### src/rtl/bit_serializer32_pkg.sv
// Shared definitions for the bit serializer: state encoding, widths and start index.
package bit_serializer32_pkg;

  localparam int SEL_W  = 5;
  localparam int WORD_W = 32;

  typedef enum logic {
    ST_IDLE  = 1'b0,
    ST_SHIFT = 1'b1
  } state_t;

  function automatic logic [SEL_W-1:0] start_sel(input logic msb_first);
    return msb_first ? SEL_W'(WORD_W - 1) : '0;
  endfunction

endpackage

### src/rtl/bit_serializer32_mux.sv
// 32-to-1 bit-select mux: y is bit s of word i.
module bit_serializer32_mux
  import bit_serializer32_pkg::*;
(
  input  logic [SEL_W-1:0]  s,
  input  logic [WORD_W-1:0] i,
  output logic              y
);

  assign y = i[s];

endmodule

### src/rtl/bit_serializer32.sv
// Serializes a 32-bit word, LEN+1 bits long, onto a 1-bit valid/ready stream with LAST.
// Both ports use valid/ready: a transfer happens on a rising edge where valid and ready are both high.
module bit_serializer32
  import bit_serializer32_pkg::*;
#(
  parameter bit MSB_FIRST = 1'b0
) (
  input  logic              clk,
  input  logic              rst_n,
  input  logic              in_valid,
  output logic              in_ready,
  input  logic [WORD_W-1:0] i_data,
  input  logic [SEL_W-1:0]  len,
  output logic              out_valid,
  input  logic              out_ready,
  output logic              dout,
  output logic              last,
  output logic [SEL_W-1:0]  sel,
  output state_t            state
);

  localparam logic [SEL_W-1:0] START = start_sel(MSB_FIRST);

  state_t             state_next;
  logic [WORD_W-1:0]  word;
  logic [SEL_W-1:0]   len_q;
  logic [SEL_W-1:0]   count;
  logic               accept;
  logic               step;

  always_comb begin
    state_next = state;
    out_valid  = (state == ST_SHIFT);
    last       = (state == ST_SHIFT) && (count == len_q);
    // Ready also opens on the final-bit handshake so words can run back-to-back.
    in_ready   = rst_n && ((state == ST_IDLE) || (out_ready && last));
    accept     = in_valid && in_ready;
    step       = out_valid && out_ready && !last;
    if (accept) begin
      state_next = ST_SHIFT;
    end else if (out_valid && out_ready && last) begin
      state_next = ST_IDLE;
    end
  end

  always_ff @(posedge clk or negedge rst_n) begin
    if (!rst_n) begin
      state <= ST_IDLE;
      word  <= '0;
      len_q <= '0;
      count <= '0;
      sel   <= START;
    end else begin
      state <= state_next;
      if (accept) begin
        word  <= i_data;
        len_q <= len;
        count <= '0;
        sel   <= START;
      end else if (step) begin
        count <= count + 1'b1;
        sel   <= MSB_FIRST ? sel - 1'b1 : sel + 1'b1;
      end
    end
  end

  bit_serializer32_mux u_mux (
    .s (sel),
    .i (word),
    .y (dout)
  );

endmodule

### config.mk
export PLATFORM = asap7
export DESIGN_NAME = bit_serializer32
export DESIGN_NICKNAME = d
export VERILOG_FILES = /design/src/rtl/bit_serializer32_pkg.sv /design/src/rtl/bit_serializer32_mux.sv /design/src/rtl/bit_serializer32.sv
export SDC_FILE = /design/constraint.sdc
export NUM_CORES = 1
export LEC_CHECK = 0
export ABC_AREA = 1
export ABC_CLOCK_PERIOD_IN_PS = 310
export BUFFER_PORTS_ARGS = -buffer_cell BUFx2_ASAP7_75t_R
export CAP_MARGIN = 10
export CORE_MARGIN = 3
export CORE_UTILIZATION = 59
export CORNER = TC
export CTS_CLUSTER_DIAMETER = 50
export CTS_CLUSTER_SIZE = 14
export DETAILED_ROUTE_END_ITERATION = 12
export MAX_ROUTING_LAYER = M5
export PLACE_DENSITY = 0.82
export SLEW_MARGIN = 0
export SYNTH_ARGS = -nofsm -noshare
export SYNTH_HDL_FRONTEND = slang
export SYNTH_SLANG_ARGS = --single-unit
### constraint.sdc
# times in ps, capacitances in fF
create_clock -name clk -period 310 [get_ports clk]
set_input_delay 46.5 -clock clk [delete_from_list [all_inputs] [get_ports clk]]
set_output_delay 46.5 -clock clk [all_outputs]
set_load 0.5 [all_outputs]
==> results.cfg, run 1 <==
[run_status]
status = finished with violations
violations = negative setup slack

[floorplanning]
pin_count = 51
initial_utilization_pct = 62.1
fp.dieH_um = 15.6
coreArea_um2 = 87.7
rows = 34
dieWidth_um = 15.6
die-area_um2 = 244

[cts]
clk_latency_ps = 58
root_buffer = BUFx2
cts_max_level = 2
clock-sinks = 48
cts_tree = built
clk_pin_slew_ps = 45
cts_buffer_depth = 2
numCtsBuffers = 5

[sta]
drv_slew = 0
setup_viol = 36
hold_ws_ps = 5.34
hold_violations = 0
max_freq_mhz = 2840
finalSetupTns_ps = -254
layout_setup_ws_ps = -41.6
slew_headroom_pct = 47.7
grt_setup_unrepaired = yes
worst_pin_slew_ps = 167
finalCriticalPeriod_ps = 352
skew_ps = 6.35
fin_crit_sh_pct = 113

[critical_path]
path_cells = BUFx3, OA21x2, OA21x2, OAI21x1, NOR2x1, OAI21x1, NAND2x1, BUFx3
start_kind = flop
critical_path_required_ps = 264
worst_ep_arrival_time_ps = 305
crit_path_end_kind = output port
path_class = reg -> out
crit_fanout = 7
crit_path_max_incr_delay_ps = 84
crit_slowest_cell = DFFASRHQNx1

[synth]
yosys-top-cells-area = DFFASRHQNx1 33%, OAI21x1 13%, NAND2x2 10%
synth_seq_cells = 48
synth_area_leader_cell = DFFASRHQNx1
ys_types = 30
synth_common_cells = 62 x OAI21x1, 52 x INVx1, 48 x DFFASRHQNx1
synthFlopType = DFFASRHQNx1
netlist.area_leader.share_pct = 33.4
syn_inst = 356
ys_async_sr_fraction_pct = 100
ys_seq_area_share_pct = 33.4
synth_area_um2 = 54.5
yosys_warnings = 1
synth.most_common_cell = OAI21x1
avgSynthCellArea_um2 = 0.153

[layout]
area_growth_pct = 26.0
seqCellArea_um2 = 18.2
drive_above_1_share_pct = 43.7
fill_cells = 386
finish.utilization_pct = 78.2
nets = 544
diodes = 0
final_area_um2 = 68.6
multi_input_comb_area_um2 = 31.0

[placed_design]
placed_cell_area_um2 = 61.8
post-dp-hpwl_um = 786
port_buffers = 50
gp_congestion = 0.618

[power]
power_density_nw_per_um2 = 19800
finalPower_mw = 1.36
p_leak_nw = 54.7
ir_drop_mv = 5.87

[routing]
wl_mm = 1.10
highest_layer = M5
m4_wirelength_um = 129
drc_errors = 0
initialDrtViolationCount = 56
ant_nets = 0
wire_per_inst_um = 1.92
m3_length_um = 565
viasPerCell = 6.26
dr_total_vias = 3581
dr.pass1.iters = 4
wirelength_m2_um = 359

[min_path]
min_path_type = in -> reg

[job]
drv_cap = 0

[global_route]
grt_usage_pct = 6.69
grt_max_degree = 50
globalRouteOverflowTotal = 0
grt_pass1_wl_mm = 1.66
grt_pass1_vias = 3277
-- where the power goes --
group	switching (mW)	internal (mW)
combinational	0.479	0.423
clock	0.0598	0.0345
sequential	0.0629	0.298
-- layout by cell type, fill, tap and decap left out, drive strengths merged --
cell type	netlist	layout
AO21	7	7
NOR2	34	34
OR3	4	4
NAND3	38	38
NAND2	47	47
AND3	3	3
AO22	1	1
OAI21	62	62
XOR2	6	6
AOI211	2	2
NOR3	1	1
XNOR2	3	3
INV	54	55
TIEHI	1	48
DFFASRHQN	48	48
AOI21	4	4
BUF	26	126
AND2	2	2
OA21	13	13
-- flip-flops by register name, summed over array words and instances (netlist names) --
name / flops
word: 32
sel: 5
out_valid: 1
count: 5
len_q: 5
-- kinds of logic after synthesis --
kind of cell / Yosys count / share of synthesized area [%]
flops: 48 / 33.4
xor+xnor: 9 / 2.70
buf+inv: 80 / 9.69
other cells: 1 / 0.0803
simple gates: 129 / 35.5
compound gates: 89 / 18.6
-- routing by layer --
| metal | vias to the layer above | GRT usage [%] |
|---|---|---|
| M4 | 41 | 2.20 |
| M6 | 0 | - |
| M7 | - | - |
| M5 | 0 | 1.59 |
| M2 | 1969 | 10.8 |
| M3 | 221 | 10.4 |
| M1 | 1350 | - |
-- critical path: cells and delay by family, from the launching register on --
kind            cells  cell delay (ps)
simple gates        2               35
buf+inv             2               55
flops               1               84
compound gates      4               72
-- cell type report --
type	instances	area share, %
tie cells	48	3.06
multi-input cells	227	45.2
flip-flops and latches	48	26.5
inverters	54	3.55
clock buffers	7	0.935
clock inverters	1	0.106
well taps	68	2.89
repair buffers	119	17.8
-- per-stage QoR --
stage | cells | setup WS (ps)
global route | 572 | -52.9
CTS | 539 | -38.0
floorplan | 403 | 22.1
global placement | 515 | 17.1
detailed placement | 515 | 11.3
finish | 572 | -41.6
-- worst paths after layout --
kind / start / endpoint / slack [ps] / cells past startpoint
min in group asynchronous: rst_n / word[19] / 27 / 2
hold / removal: i_data[16] / word[16] / 5 / 3
max in group asynchronous: rst_n / word[29] / 244 / 2
setup reg to reg: len_q[0] / word[28] / -10 / 11
hold reg to reg: word[13] / word[13] / 63 / 3
setup / recovery: sel[1] / dout / -42 / 8
-- timing repair --
item,CTS,global route
gates cloned,1,6
pin swaps,14,26
setup buffers,15,27
hold buffers,0,1
resized for setup,6,27
endpoints found under the hold margin,0,1
setup endpoints to repair,2,49
No activity file was read; power rests on OpenSTA's default activity.
==> run 2, diff against run 1 <==
--- a/config.mk
+++ b/config.mk
@@ -17,6 +17,7 @@
 export DETAILED_ROUTE_END_ITERATION = 12
 export MAX_ROUTING_LAYER = M5
 export PLACE_DENSITY = 0.82
+export RECOVER_POWER = 100
 export SLEW_MARGIN = 0
 export SYNTH_ARGS = -nofsm -noshare
 export SYNTH_HDL_FRONTEND = slang
==> constraint.sdc (replaced) <==
# times in ps, capacitances in fF
create_clock -name clk -period 310 [get_ports clk]
set_input_delay 46.5 -clock clk [delete_from_list [all_inputs] [get_ports clk]]
set_output_delay 46.5 -clock clk [all_outputs]
set_load 2 [all_outputs]
==> run 2 against run 1 <==
Against the previous run:
- the run still ends with negative setup slack unresolved
- clock-buffer cell count unchanged
- worst setup slack got worse by 3.9 ps
- highest routed layer unchanged
- critical path type unchanged
- combinational power decreased by 3.4%
==> results.cfg, run 2 (synthesis results as in run 1) <==
[global_route]
grt_usage_pct = 6.44
globalRouteOverflowTotal = 0
grt_pass1_wl_mm = 1.60
grt_pass1_vias = 3144
grt_max_degree = 50

[min_path]
hold-path-cell-count = 3
whs_endpoint = word[17]
min_from = i_data[17]
min_path_type = in -> reg

[floorplanning]
fp.dieH_um = 15.6
rows = 34
die-area_um2 = 244
coreArea_um2 = 87.7
pin_count = 51
dieWidth_um = 15.6
initial_utilization_pct = 62.1

[sta]
grt_setup_unrepaired = yes
finalCriticalPeriod_ps = 355
setup_viol = 2
slew_headroom_pct = 28.0
skew_ps = 5.93
finalSetupTns_ps = -70.2
worst_pin_slew_ps = 230
layout_setup_ws_ps = -45.4
hold_violations = 0
max_freq_mhz = 2810
drv_slew = 0
fin_crit_sh_pct = 115

[routing]
wirelength_m2_um = 351
dr.pass1.iters = 2
initialDrtViolationCount = 30
wire_per_inst_um = 1.83
drc_errors = 0
dr_total_vias = 3428
m4_wirelength_um = 100
wl_mm = 1.02
m3_length_um = 526
viasPerCell = 6.18
ant_nets = 0

[power]
p_leak_nw = 49.2
power_density_nw_per_um2 = 19900
finalPower_mw = 1.32
ir_drop_mv = 6.92

[cts]
clk_latency_ps = 56
cts_buffer_depth = 2
cts_hold_buffers = 0
clock-sinks = 48
cts_tree = built
root_buffer = BUFx2
clk_pin_slew_ps = 44
numCtsBuffers = 5
cts_max_level = 2

[job]
drv_cap = 0

[critical_path]
r2r-start = len_q[3]
r2r_slack_ps = 7
critical_path_required_ps = 264
worst_ep_arrival_time_ps = 309
regToRegEndpoint = count[1]
crit_fanout = 6
ff2ff_path_depth = 9
start_kind = flop
crit_path_end_kind = output port
path_class = reg -> out

[layout]
top_register = word
drive_above_1_share_pct = 41.9
area_growth_pct = 22.0
largest_register_ffs = 32
nets = 527
finish.utilization_pct = 75.7
layout_commonest_cell = OAI21x1
diodes = 0
mostFrequentLayoutCells = 62 x OAI21x1, 54 x BUFx2, 50 x INVx1
fill_cells = 408

[run_status]
status = finished with violations
violations = negative setup slack

[placed_design]
gp_congestion = 0.629
port_buffers = 50
post-dp-hpwl_um = 787
-- run 2: repair_timing --
item | 4_1_cts | 5_1_grt
resized for setup | 6 | 14
pin swaps | 7 | 20
setup endpoints to repair | 2 | 39
setup buffers | 11 | 17
cloned | 1 | 1
-- run 2: critical path, cell delays in order, from the launching register on --
cell and delay (ps):
DFFASRHQNx1 84, INVx3 18, NAND2x2 22, INVx1 16
AO21x1 25, AOI211x1 19, NOR2x1 18, OAI21x1 17
NAND2x1 10, BUFx3 20
-- run 2: stage by stage --
step | std cells | setup WS, ps | area (µm²) | hold WS [ps]
final | 555 | -45.4 | 66.4 | 2.50
after global routing | 555 | -56.9 | 66.4 | 1.35
after CTS | 537 | -37.8 | 64.1 | 6.46
after detailed placement | 517 | 20.1 | 61.9 | 68.1
after global placement | 517 | 20.1 | 61.9 | 67.3
after floorplan | 403 | 22.1 | 56.5 | 25.3
-- run 2: metal layers --
layer | vias to the layer above | GRT usage, % | share of wire (%)
M4 | 38 | 2.27 | 9.8
M6 | 0 | - | 0
M3 | 173 | 10.0 | 52
M1 | 1316 | - | -
M7 | - | - | 0
M5 | 0 | 1.54 | 3.7
M2 | 1901 | 10.2 | 35
-- run 2: report_power, final --
group / switching [mW] / leakage [nW] / internal, mW / total [mW]
Clock: 0.0584 / 0.793 / 0.0345 / 0.0929
Combinational: 0.478 / 40.3 / 0.393 / 0.872
Sequential: 0.0597 / 8.17 / 0.298 / 0.358
-- run 2: cell type report --
cell class | count | area (µm²) | share of cell area [%]
Inverter | 54 | 2.43 | 3.66
Clock inverter | 1 | 0.0729 | 0.110
Tie cell | 48 | 2.10 | 3.16
Sequential cell | 48 | 18.2 | 27.4
Tap cell | 68 | 1.98 | 2.98
Multi-Input combinational cell | 227 | 31.1 | 46.8
Timing Repair Buffer | 102 | 9.94 | 15.0
Clock buffer | 7 | 0.642 | 0.966
-- run 2: how the worst max path moves through the flow --
| stage | start | to | slack, ps |
|---|---|---|---|
| finish | sel[1] | dout | -45 |
| global route | sel[1] | dout | -57 |
| CTS | sel[1] | dout | -38 |
| detailed placement | len_q[4] | word[6] | 20 |
| global placement | count[4] | in_ready | 20 |
| floorplan | count[4] | count[0] | 22 |
==> run 3, diff against run 2 <==
--- a/config.mk
+++ b/config.mk
@@ -6,19 +6,20 @@
 export NUM_CORES = 1
 export LEC_CHECK = 0
 export ABC_AREA = 1
-export ABC_CLOCK_PERIOD_IN_PS = 310
 export BUFFER_PORTS_ARGS = -buffer_cell BUFx2_ASAP7_75t_R
 export CAP_MARGIN = 10
 export CORE_MARGIN = 3
-export CORE_UTILIZATION = 59
+export CORE_UTILIZATION = 60
 export CORNER = TC
 export CTS_CLUSTER_DIAMETER = 50
 export CTS_CLUSTER_SIZE = 14
 export DETAILED_ROUTE_END_ITERATION = 12
 export MAX_ROUTING_LAYER = M5
-export PLACE_DENSITY = 0.82
+export PLACE_DENSITY = 0.83
 export RECOVER_POWER = 100
 export SLEW_MARGIN = 0
 export SYNTH_ARGS = -nofsm -noshare
 export SYNTH_HDL_FRONTEND = slang
+export SYNTH_HIERARCHICAL = 1
+export SYNTH_MINIMUM_KEEP_SIZE = 0
 export SYNTH_SLANG_ARGS = --single-unit
==> run 3 against run 2 <==
Against the previous run:
- the flow still finishes with violations (negative setup slack)
- combinational power is 0.5% lower
- register-to-register slack got worse by 24 ps
- design area is essentially flat
==> results.cfg, run 3 <==
[cts]
cts_max_level = 2
numCtsBuffers = 5
clk_latency_ps = 58
clock-sinks = 48
cts_tree = built
root_buffer = BUFx2
clk_pin_slew_ps = 45
cts_hold_buffers = 0
cts_buffer_depth = 2

[layout]
drive_above_1_share_pct = 36.5
area_growth_pct = 17.8
diodes = 0
nets = 531
finish.utilization_pct = 72.8
top_register = word
final_area_um2 = 66.5
final_cells = 561
layout_commonest_cell = OAI21x1
largest_register_ffs = 32
mostFrequentLayoutCells = 71 x OAI21x1, 55 x BUFx2, 54 x INVx1

[synth]
ys_async_sr_fraction_pct = 100
ys_seq_area_share_pct = 32.2
avgSynthCellArea_um2 = 0.153
synth_common_cells = 71 x OAI21x1, 55 x INVx1, 48 x DFFASRHQNx1
netlist.area_leader.share_pct = 32.2
ys_types = 25
synth_area_um2 = 56.4
yosys-top-cells-area = DFFASRHQNx1 32%, OAI21x1 15%, NAND2x2 10%
synth_seq_cells = 48
yosys_warnings = 33
synth.most_common_cell = OAI21x1
syn_inst = 370
synth_area_leader_cell = DFFASRHQNx1
synthFlopType = DFFASRHQNx1

[job]
drv_cap = 0

[placed_design]
gp_congestion = 0.597
pre_cts_slack_ps = 11.4
post-dp-hpwl_um = 817
port_buffers = 50
placed_cell_area_um2 = 63.4
dp.cells = 533

[sta]
hold_violations = 0
layout_setup_ws_ps = -38.6
slew_headroom_pct = 50.9
grt_setup_unrepaired = yes
worst_pin_slew_ps = 157
hold_ws_ps = 5.75
setup_viol = 37
finalSetupTns_ps = -315
drv_slew = 0
finalCriticalPeriod_ps = 349
skew_ps = 6.21
fin_crit_sh_pct = 112
max_freq_mhz = 2870

[floorplanning]
pin_count = 51
initial_utilization_pct = 61.8
fp.dieH_um = 15.7
rows = 35
dieWidth_um = 15.7
coreArea_um2 = 91.3
die-area_um2 = 246

[routing]
initialDrtViolationCount = 52
dr_total_vias = 3460
dr.pass1.iters = 2
ant_nets = 0
wl_mm = 1.05
drc_errors = 0
wire_per_inst_um = 1.87
viasPerCell = 6.17

[critical_path]
ff2ff_path_depth = 10
worst_ep_arrival_time_ps = 302
crit_fanout = 15
path_cells = INVx2, INVx8, NAND2x1, AOI21x1, OAI21x1, AOI21x1, OAI21x1, NAND2x2, BUFx3
r2r-start = len_q[4]
path_class = reg -> out
crit_start = sel[0]
start_kind = flop
crit_path_max_incr_delay_ps = 72
cp_num_cells = 9
crit_buf_inv = 3
critical_path_required_ps = 264
cp_top_family = flip-flops
crit_path_end_kind = output port
crit_slowest_cell = DFFASRHQNx1

[global_route]
grt_pass1_wl_mm = 1.65
globalRouteOverflowTotal = 0
grt_max_degree = 39
grt_pass1_vias = 3283
grt_usage_pct = 6.62

[power]
power_density_nw_per_um2 = 19600
p_leak_nw = 46.3
p_clk_share_pct = 7.0
ir_drop_mv = 6.87
p_switching_mw = 0.632
internal_power_mw = 0.673
seq_power_share_pct = 26.5
sw_frac_of_total_pct = 48.4
comb_power_share_pct = 66.5
finalPower_mw = 1.31

[min_path]
min_path_type = in -> reg
min_from = i_data[19]
hold-path-cell-count = 3

[run_status]
status = finished with violations
violations = negative setup slack
[run 3: cell types whose count changed after synthesis, moves of 3 or more]
cell     delta
AND3x1      -3
AO21x1      -6
AOI21x1    +10
BUFx2       -3
BUFx6f      +3
INVx1       +3
NAND2x1    +10
NOR2x1      +9
NOR2x2      -3
OA21x2     -13
OAI21x1     +9
[run 3: path summary, 6_finish.rpt]
kind / endpoint / slack [ps]
worst max-delay path: dout / -39
min in group asynchronous: sel[4] / 15
worst max register to register: count[0] / -17
max in group asynchronous: word[13] / 246
worst min-delay path: word[19] / 6
worst min register to register: word[21] / 65
[run 3: kinds of logic (layout without fill, tap and decap cells)]
kind of cell	count (synthesis)	count (layout)	share of synthesized area, %
buffers and inverters	83	157	10.6
AO/OA/AOI/OAI	87	87	18.0
AND/OR/NAND/NOR	142	142	36.5
XOR/XNOR	9	9	2.64
flip-flops	48	48	32.2
other	1	48	0.0775
[run 3: layer usage]
layer | track usage (%) | vias up | wire, µm
M6 | - | 0 | 0
M5 | 1.65 | 0 | 43
M4 | 1.99 | 30 | 102
M2 | 10.7 | 1945 | 359
M1 | - | 1321 | -
M3 | 10.4 | 164 | 542
M7 | - | - | 0
[run 3: tightest hold or removal path, delay by kind of cell]
family	cells	cell delay [ps]
and+or+nand+nor	2	24
buffers and inverters	1	18
[run 3: timing repair]
action,4_1_cts,5_1_grt
setup endpoints to repair,3,23
setup buffers,11,4
resized for setup,12,13
pin swaps,5,19
gates cloned,0,5
[run 3: cell type report]
cell class                 instances  area [µm²]
sequential                        48        18.2
multi-input combinational        238        32.4
fill                             422        24.9
inverter                          57        2.62
clock buffer                       8       0.685
timing repair buffer              92        8.46
tie                               48        2.10
tap                               70        2.04
[run 3: power by group through the flow]
stage | combinational [mW] | clock, mW | sequential (mW)
3_5_place_dp | 0.800 | 0 | 0.360
3_3_place_gp | 0.786 | 0 | 0.359
5_1_grt | 0.911 | 0.0962 | 0.351
6_report | 0.868 | 0.0914 | 0.346
4_1_cts | 0.851 | 0.0919 | 0.346
2_1_floorplan | 0.726 | 0 | 0.354
